### src/rtl/mips_ctrl_pkg.sv
// Shared encodings for the multi-cycle MIPS control path.
// MIPS_CTRL_ADDI_EN enables ADDI decode (ADDI_EXEC/ADDI_WB states).
package mips_ctrl_pkg;

  typedef enum logic [3:0] {
    S_IDLE      = 4'd0,
    S_FETCH     = 4'd1,
    S_DECODE    = 4'd2,
    S_MEMADDR   = 4'd3,
    S_MEMREAD   = 4'd4,
    S_MEMWB     = 4'd5,
    S_MEMWRITE  = 4'd6,
    S_EXECUTE   = 4'd7,
    S_RTYPE_WB  = 4'd8,
    S_BRANCH    = 4'd9,
    S_JUMP      = 4'd10,
    S_ADDI_EXEC = 4'd11,
    S_ADDI_WB   = 4'd12
  } state_t;

  localparam logic [5:0] OP_RTYPE = 6'b000000;
  localparam logic [5:0] OP_LW    = 6'b100011;
  localparam logic [5:0] OP_SW    = 6'b101011;
  localparam logic [5:0] OP_BEQ   = 6'b000100;
  localparam logic [5:0] OP_J     = 6'b000010;
  localparam logic [5:0] OP_ADDI  = 6'b001000;

  localparam logic [1:0] ALUOP_ADD   = 2'b00;
  localparam logic [1:0] ALUOP_SUB   = 2'b01;
  localparam logic [1:0] ALUOP_FUNCT = 2'b10;

  localparam logic [1:0] SRCB_REG   = 2'b00;
  localparam logic [1:0] SRCB_FOUR  = 2'b01;
  localparam logic [1:0] SRCB_IMM   = 2'b10;
  localparam logic [1:0] SRCB_IMMSH = 2'b11;

  localparam logic [1:0] PCSRC_ALU    = 2'b00;
  localparam logic [1:0] PCSRC_ALUOUT = 2'b01;
  localparam logic [1:0] PCSRC_JUMP   = 2'b10;

`ifdef MIPS_CTRL_ADDI_EN
  localparam bit ADDI_EN = 1'b1;
`else
  localparam bit ADDI_EN = 1'b0;
`endif

  typedef struct packed {
    logic       pc_write;
    logic       pc_write_cond;
    logic       iord;
    logic       mem_read;
    logic       mem_write;
    logic       mem_to_reg;
    logic       ir_write;
    logic [1:0] pc_source;
    logic [1:0] op_alu;
    logic       alu_src_a;
    logic [1:0] alu_src_b;
    logic       reg_dst;
    logic       reg_write;
  } ctrl_t;

  // FETCH as the target marks an unsupported opcode.
  function automatic state_t decode_target(input logic [5:0] op);
    case (op)
      OP_RTYPE:     return S_EXECUTE;
      OP_LW, OP_SW: return S_MEMADDR;
      OP_BEQ:       return S_BRANCH;
      OP_J:         return S_JUMP;
      OP_ADDI:      return ADDI_EN ? S_ADDI_EXEC : S_FETCH;
      default:      return S_FETCH;
    endcase
  endfunction

endpackage

### src/rtl/mips_ctrl_decode.sv
// Combinational state -> control-word decoder for the multi-cycle MIPS control.
module mips_ctrl_decode
  import mips_ctrl_pkg::*;
(
  input  state_t state,
  input  logic   mem_ready,
  output ctrl_t  ctrl
);

  always_comb begin
    ctrl = '0;
    case (state)
      S_FETCH: begin
        ctrl.mem_read  = 1'b1;
        ctrl.alu_src_b = SRCB_FOUR;
        ctrl.op_alu    = ALUOP_ADD;
        ctrl.pc_source = PCSRC_ALU;
        ctrl.ir_write  = mem_ready;
        ctrl.pc_write  = mem_ready;
      end
      S_DECODE: begin
        ctrl.alu_src_b = SRCB_IMMSH;
        ctrl.op_alu    = ALUOP_ADD;
      end
      S_MEMADDR, S_ADDI_EXEC: begin
        ctrl.alu_src_a = 1'b1;
        ctrl.alu_src_b = SRCB_IMM;
        ctrl.op_alu    = ALUOP_ADD;
      end
      S_MEMREAD: begin
        ctrl.mem_read = 1'b1;
        ctrl.iord     = 1'b1;
      end
      S_MEMWB: begin
        ctrl.mem_to_reg = 1'b1;
        ctrl.reg_write  = 1'b1;
      end
      S_MEMWRITE: begin
        ctrl.mem_write = 1'b1;
        ctrl.iord      = 1'b1;
      end
      S_EXECUTE: begin
        ctrl.alu_src_a = 1'b1;
        ctrl.alu_src_b = SRCB_REG;
        ctrl.op_alu    = ALUOP_FUNCT;
      end
      S_RTYPE_WB: begin
        ctrl.reg_dst   = 1'b1;
        ctrl.reg_write = 1'b1;
      end
      S_BRANCH: begin
        ctrl.alu_src_a     = 1'b1;
        ctrl.alu_src_b     = SRCB_REG;
        ctrl.op_alu        = ALUOP_SUB;
        ctrl.pc_write_cond = 1'b1;
        ctrl.pc_source     = PCSRC_ALUOUT;
      end
      S_JUMP: begin
        ctrl.pc_write  = 1'b1;
        ctrl.pc_source = PCSRC_JUMP;
      end
      S_ADDI_WB: ctrl.reg_write = 1'b1;
      default: ctrl = '0;
    endcase
  end

endmodule

### src/rtl/mips_multicycle_ctrl.sv
// Multi-cycle MIPS main control FSM with bounded memory-ready wait.
// MIPS_CTRL_ADDI_EN (via mips_ctrl_pkg) adds ADDI support.
module mips_multicycle_ctrl
  import mips_ctrl_pkg::*;
#(
  parameter int MEM_TIMEOUT = 16,
  parameter int TMO_W       = 5
) (
  input  logic       clk,
  input  logic       rst_n,
  input  logic [5:0] opcode,
  input  logic       mem_ready,
  output logic       PCWrite,
  output logic       PCWriteCond,
  output logic       IorD,
  output logic       MemRead,
  output logic       MemWrite,
  output logic       MemtoReg,
  output logic       IRWrite,
  output logic [1:0] PCSource,
  output logic [1:0] OpALU,
  output logic       ALUSrcA,
  output logic [1:0] ALUSrcB,
  output logic       RegDst,
  output logic       RegWrite,
  output logic       illegal_op,
  output logic       mem_err,
  output logic [3:0] state
);

  localparam logic [TMO_W-1:0] TMO_LAST = TMO_W'(MEM_TIMEOUT - 1);

  state_t           st;
  state_t           dec_next;
  logic [TMO_W-1:0] wait_cnt;
  ctrl_t            ctrl;

  assign dec_next = decode_target(opcode);

  // Counter defaults to zero so any state change (including a FETCH retry) clears it.
  always_ff @(posedge clk or negedge rst_n) begin
    if (!rst_n) begin
      st       <= S_IDLE;
      wait_cnt <= '0;
      mem_err  <= 1'b0;
    end else begin
      wait_cnt <= '0;
      case (st)
        S_IDLE:   st <= S_FETCH;
        S_FETCH, S_MEMREAD, S_MEMWRITE: begin
          if (mem_ready) begin
            case (st)
              S_FETCH:   st <= S_DECODE;
              S_MEMREAD: st <= S_MEMWB;
              default:   st <= S_FETCH;
            endcase
          end else if (wait_cnt == TMO_LAST) begin
            mem_err <= 1'b1;
            st      <= S_FETCH;
          end else begin
            wait_cnt <= wait_cnt + TMO_W'(1);
          end
        end
        S_DECODE:    st <= dec_next;
        S_MEMADDR:   st <= (opcode == OP_LW) ? S_MEMREAD : S_MEMWRITE;
        S_EXECUTE:   st <= S_RTYPE_WB;
        S_ADDI_EXEC: st <= S_ADDI_WB;
        default:     st <= S_FETCH;
      endcase
    end
  end

  mips_ctrl_decode u_decode (
    .state     (st),
    .mem_ready (mem_ready),
    .ctrl      (ctrl)
  );

  assign illegal_op  = (st == S_DECODE) && (dec_next == S_FETCH);
  assign state       = st;
  assign PCWrite     = ctrl.pc_write;
  assign PCWriteCond = ctrl.pc_write_cond;
  assign IorD        = ctrl.iord;
  assign MemRead     = ctrl.mem_read;
  assign MemWrite    = ctrl.mem_write;
  assign MemtoReg    = ctrl.mem_to_reg;
  assign IRWrite     = ctrl.ir_write;
  assign PCSource    = ctrl.pc_source;
  assign OpALU       = ctrl.op_alu;
  assign ALUSrcA     = ctrl.alu_src_a;
  assign ALUSrcB     = ctrl.alu_src_b;
  assign RegDst      = ctrl.reg_dst;
  assign RegWrite    = ctrl.reg_write;

endmodule

### config.mk
export PLATFORM = ihp-sg13g2
export DESIGN_NAME = mips_multicycle_ctrl
export DESIGN_NICKNAME = d
export VERILOG_FILES = /design/src/rtl/mips_ctrl_pkg.sv /design/src/rtl/mips_ctrl_decode.sv /design/src/rtl/mips_multicycle_ctrl.sv
export SDC_FILE = /design/constraint.sdc
export NUM_CORES = 1
export LEC_CHECK = 0
export ABC_AREA = 1
export BUFFER_PORTS_ARGS = -buffer_cell sg13g2_buf_2
export CAP_MARGIN = 20
export CORE_AREA = 20 20 83 86
export DETAILED_ROUTE_END_ITERATION = 10
export DIE_AREA = 0 0 103 106
export GPL_TIMING_DRIVEN = 0
export PLACE_DENSITY_LB_ADDON = 0.08
export RECOVER_POWER = 50
export SKIP_LAST_GASP = 1
export SYNTH_ARGS = -nofsm -noshare
export SYNTH_HDL_FRONTEND = slang
export SYNTH_HIERARCHICAL = 1
export SYNTH_SLANG_ARGS = --single-unit
### constraint.sdc
create_clock -name clk -period 1.7 [get_ports clk]
set_input_delay 0.17 -clock clk [delete_from_list [all_inputs] [get_ports clk]]
set_output_delay 0.17 -clock clk [all_outputs]
set_load 0.01 [all_outputs]
==> results.cfg, run 1 <==
[layout]
drive_gt1_share_pct = 24.0
final_util_pct = 43.2
area_growth_pct = 22.7
fin_cells = 150
final_nets = 161
antennaDiodeCount = 0

[die]
initial_core_util_pct = 35.2
io_pins = 31
die_h_microns = 106
die_width_microns = 103
die_area_sq_um = 10900
n_tap_cell = 0
core_area_sq_um = 3770
core.rowCount = 16

[synth]
synth.most_common_cell = nand2_1
synth_top_area_cell = dfrbpq_1
synth-seq-cells = 10
yosys_warnings = 4
netlist_area_sq_um = 1330
synth_nets = 122
synthFlopType = dfrbpq_1
synthTopCellsByCount = 19 x nand2_1, 18 x inv_1, 15 x nor2_1
syn_avg_cell_area_sq_um = 11.8
seq_area_frac_synth_pct = 36.9
syn_inst = 113
synth.area.top_cells = dfrbpq_1 37%, nand2_1 10%, nand3_1 9.6%
netlist.area_leader.share_pct = 36.9
ys_types = 21

[critical_path]
crit_fanout = 8
crit_required_ns = 1.53
path_cells = buf_1 > nor2_1 > nand3_1 > nor2_1 > buf_2
worst_setup_path_end_kind = output port
cp-start-kind = flop
max_stage_delay_ns = 0.19
crit_family = simple AND/OR/NAND/NOR gates
slowest_stage = dfrbpq_1
crit_path_frequent_cell = nor2_1
path_buf_inv = 2
crit_type = reg -> out
arrival_ns = 1.03

[timing]
slew_viol_final = 0
tns_ns = 0
tightestPinTransition_ns = 0.228
hold_viol = 0
fanout_violations = 0
rsz0062_at_grt = no
finClkSkew_ns = 0.000985
setup_viol = 0
relSlewSlack_pct = 90.9
fin_crit_sh_pct = 70.5
max_freq_mhz = 834
fin_crit_ns = 1.20

[placed_design]
dp_cells = 147
hpwlAfterDp_microns = 2450
gp_congestion = 0.547
io_buffers = 30

[clock_network]
cts_made_buffers = 3
cts_max_path_buffers = 2
hold_buffers = 0
clk_pin_slew_ns = 0.05
cts_tree = done
post-cts-setup-buffers = 0
cts_htree_levels = 1
cts_root_buffer = buf_2
cts_sinks = 10
cts_resized = 0
clock_latency_ns = 0.16

[global_routing]
grt_pass1_wl_microns = 4880
antenna_found_initial = 0
grt_overflow_total = 0
track_usage_pct = 4.00
grt_pass1_vias = 803
grt_start_max_net_pins = 9

[pwr]
clkPwrFrac_pct = 8.3
p_per_area_nw_per_um2 = 602
total_power_uw = 981
p_int_uw = 608
seq_power_share_pct = 43.1
peakVddDrop_mv = 3.99
p_comb_share_pct = 48.6
p_sw_uw = 373
p_sw_share_pct = 38.0
p_leak_nw = 136

[hold_path]
worst_hold_path_type = in -> async

[detailed_routing]
viasPerCell = 5.23
wire_per_inst_microns = 19.4
drc = 0
drtIter0Drc = 49
vias = 785
wl_microns = 2900
drt-pass1-iter-count = 2
ant_nets = 0

[flow_run]
cap_violations = 0

[run_status]
status = complete, no violations
## flip-flops by register name, indices dropped and copies added, names as in the netlist
| signal | cells |
|---|---|
| mem_err | 1 |
| state | 4 |
| wait_cnt | 5 |
## kinds of logic after synthesis
family          Yosys count  share of synthesized area [%]
buf+inv                  24                           11.2
simple gates             70                           45.2
compound gates            9                           6.69
flops                    10                           36.9
## worst paths after layout
| check | start | endpoint | slack [ns] | cells after the start |
|---|---|---|---|---|
| max in group asynchronous | rst_n | state[0]$_DFFE_PN0P_ | 1.18 | 2 |
| min | rst_n | wait_cnt[2]$_DFF_PN0_ | 0.22 | 1 |
| max | state[2]$_DFFE_PN0P_ | illegal_op | 0.50 | 5 |
| max reg2reg | state[2]$_DFFE_PN0P_ | wait_cnt[1]$_DFF_PN0_ | 0.56 | 6 |
| min reg2reg | wait_cnt[4]$_DFF_PN0_ | wait_cnt[4]$_DFF_PN0_ | 0.28 | 2 |
| min in group clk | opcode[1] | state[2]$_DFFE_PN0P_ | 0.28 | 4 |
## cells in the final DEF, fill, tap and decap left out, types with 2 or more instances in the layout
cell type	synthesis	final
nand2b_1	2	2
buf_2	0	26
nor2_2	5	3
nand3_1	14	14
inv_4	2	2
a21oi_1	1	2
buf_1	2	13
dfrbpq_1	10	10
o21ai_1	6	6
nand2_1	19	19
inv_1	18	19
nor2_1	15	17
nor2b_1	4	4
nor3_1	5	5
nand2_2	2	2
## layout make-up
| type | count | area [sq um] |
|---|---|---|
| fillers | 266 | 2140 |
| multi-input cells | 79 | 677 |
| flip-flops and latches | 10 | 490 |
| repair buffers | 34 | 288 |
| inverters | 22 | 132 |
| clock buffers | 3 | 27.2 |
| plain buffers | 2 | 14.5 |
## power groups by stage
stage / clock (mW) / combinational, mW / sequential [mW]
after global placement: 0 / 0.448 / 0.462
after global routing: 0.0918 / 0.544 / 0.427
after floorplan: 0 / 0.273 / 0.452
final: 0.0817 / 0.477 / 0.422
after detailed placement: 0 / 0.498 / 0.430
after CTS: 0.0853 / 0.500 / 0.425
## routing by layer
layer | GRT usage, % | routed length [microns] | vias up
Metal2 | 10.1 | 1460 | 345
Metal3 | 6.45 | 1440 | 6
Metal5 | 0 | 0 | -
Metal4 | 0 | 5 | 0
Metal1 | - | - | 434
## stage by stage
stage	area (sq um)	hold WS [ns]	setup WS (ns)
CTS	1660	0.188	0.563
floorplan	1330	0.254	0.843
global placement	1600	0.266	0.760
finish	1630	0.221	0.502
global route	1630	0.218	0.350
detailed placement	1630	0.270	0.712
No activity file was read; power rests on OpenSTA's default activity.
==> inputs of run 2 (changes only) <==
==> constraint.sdc (replaced) <==
create_clock -name clk -period 1.1 [get_ports clk]
set_input_delay 0.11 -clock clk [delete_from_list [all_inputs] [get_ports clk]]
set_output_delay 0.11 -clock clk [all_outputs]
set_load 0.01 [all_outputs]
==> results.cfg, run 2 (same netlist as run 1, synthesis figures left out) <==
[timing]
relSlewSlack_pct = 90.8
fanout_violations = 0
rsz0062_at_grt = yes
max_freq_mhz = 984
finClkSkew_ns = 0.000704
slew_viol_final = 0
setup_viol = 0
hold_viol = 0
tightestPinTransition_ns = 0.230
fin_hold_ws_ns = 0.158
fin_crit_sh_pct = 92.4
fin_crit_ns = 1.02

[pwr]
peakVddDrop_mv = 9.47
clkPwrFrac_pct = 8.1
p_leak_nw = 136
p_comb_share_pct = 49.4
p_int_uw = 973
p_sw_uw = 587
p_per_area_nw_per_um2 = 935
seq_power_share_pct = 42.5
p_sw_share_pct = 37.6
total_power_mw = 1.56

[critical_path]
path_buf_inv = 2
crit_path_frequent_cell = buf_2
crit_family = simple AND/OR/NAND/NOR gates
max_stage_delay_ns = 0.19
cp-start-kind = flop
arrival_ns = 0.91
slowest_stage = dfrbpq_1
crit_fanout = 8
worst_setup_path_end_kind = output port
crit_type = reg -> out
crit_required_ns = 0.99
path_cells = buf_2 > nor2_2 > nand3_1 > nor2_1 > buf_2

[layout]
area_growth_pct = 25.5
max_flop_register = wait_cnt
n_fill_cell = 258
largest_reg_flops = 5
antennaDiodeCount = 0
layout_common_cells = 33 x buf_2, 19 x nand2_1, 18 x inv_1
final_nets = 162
final_area_sq_um = 1670
drive_gt1_share_pct = 32.5
layout_commonest_cell = buf_2

[detailed_routing]
vias = 783
metal3_length_microns = 1460
dr_wl_metal4_microns = 0
drc = 0
wl_microns = 2920
wire_per_inst_microns = 19.4
metal2Wirelength_microns = 1460
viasPerCell = 5.19
ant_nets = 0
drtIter0Drc = 42
drt-pass1-iter-count = 4

[clock_network]
cts_tree = done
cts_max_path_buffers = 2
clk_pin_slew_ns = 0.05
cts_root_buffer = buf_2
cts_htree_levels = 1
cts_made_buffers = 3
hold_buffers = 0
clock_latency_ns = 0.16
cts_sinks = 10

[global_routing]
track_usage_pct = 4.00
grt_pass1_vias = 803
antenna_found_initial = 0
grt_start_max_net_pins = 9
grt_overflow_total = 0
grt_pass1_wl_microns = 4880

[flow_run]
cap_violations = 0

[run_status]
status = complete, no violations

[die]
core_area_sq_um = 3770
die_area_sq_um = 10900
io_pins = 31
die_width_microns = 103
n_tap_cell = 0
core.rowCount = 16
initial_core_util_pct = 35.2
die_h_microns = 106

[placed_design]
placed_area_sq_um = 1630
gp_congestion = 0.547
io_buffers = 30
hpwlAfterDp_microns = 2450

[hold_path]
worst_hold_path_type = in -> async
-- run 2: changes by cell type in the layout (fill, tap and decap cells not counted), moves of 2 or more --
cell | before | now
buf_2 | 26 | 33
buf_1 | 13 | 7
dfrbpq_1 | 10 | 8
dfrbpq_2 | 0 | 2
nor2_1 | 17 | 15
nor2_2 | 3 | 5
-- run 2: area by class of cell --
class                   instances  area [sq um]  area share [%]
inverters                      22           134            8.05
clock buffers                   3          27.2            1.63
plain buffers                   2          14.5           0.871
repair buffers                 35           308            18.5
flip-flops and latches         10           494            29.6
multi-input cells              79           689            41.3
-- run 2: per-stage QoR --
stage / setup TNS, ns / instances / setup slack (ns) / utilization, %
final: 0 / 151 / 0.0834 / 44.2
after CTS: 0 / 150 / 0.0232 / 43.9
after detailed placement: 0 / 147 / 0.112 / 43.2
after global routing: -0.0315 / 151 / -0.0315 / 44.2
after floorplan: 0 / 113 / 0.243 / -
after global placement: 0 / 143 / 0.160 / 42.4
-- run 2: power groups by stage --
stage          registers (mW)  logic, mW  clock network, mW
2_1_floorplan           0.698      0.422                  0
6_report                0.662      0.771              0.126
3_3_place_gp            0.714      0.693                  0
3_5_place_dp            0.665      0.770                  0
5_1_grt                 0.668      0.877              0.142
4_1_cts                 0.657      0.773              0.132
-- run 2: per-layer routing --
metal | track usage (%) | share of wire [%] | vias up
Metal1 | - | - | 435
Metal2 | 10.1 | 50 | 348
Metal3 | 6.45 | 50 | 0
Metal4 | 0 | 0 | 0
Metal5 | 0 | 0 | -
-- run 2: repair_timing --
item                                   4_1_cts  5_1_grt
setup endpoints to repair                    0        4
resized for setup                            0        4
endpoints found under the hold margin        0        0
setup buffers                                0        1
-- run 2: final timing paths --
kind / from / to / slack (ns) / cells after the start
min in group clk: mem_ready / wait_cnt[0]$_DFF_PN0_ / 0.18 / 4
max in group asynchronous: rst_n / state[0]$_DFFE_PN0P_ / 0.64 / 2
max reg2reg: state[2]$_DFFE_PN0P_ / state[0]$_DFFE_PN0P_ / 0.13 / 7
min reg2reg: wait_cnt[4]$_DFF_PN0_ / wait_cnt[4]$_DFF_PN0_ / 0.28 / 2
max: state[2]$_DFFE_PN0P_ / illegal_op / 0.08 / 5
min: rst_n / wait_cnt[2]$_DFF_PN0_ / 0.16 / 1
-- run 2: worst reg2reg max path: cells and delay by family, from the launching register on --
kind / cells / stage delay, ns
buffers and inverters: 3 / 0.27
AOI/OAI and AO/OA: 1 / 0.08
and+or+nand+nor: 3 / 0.32
DFF: 1 / 0.19
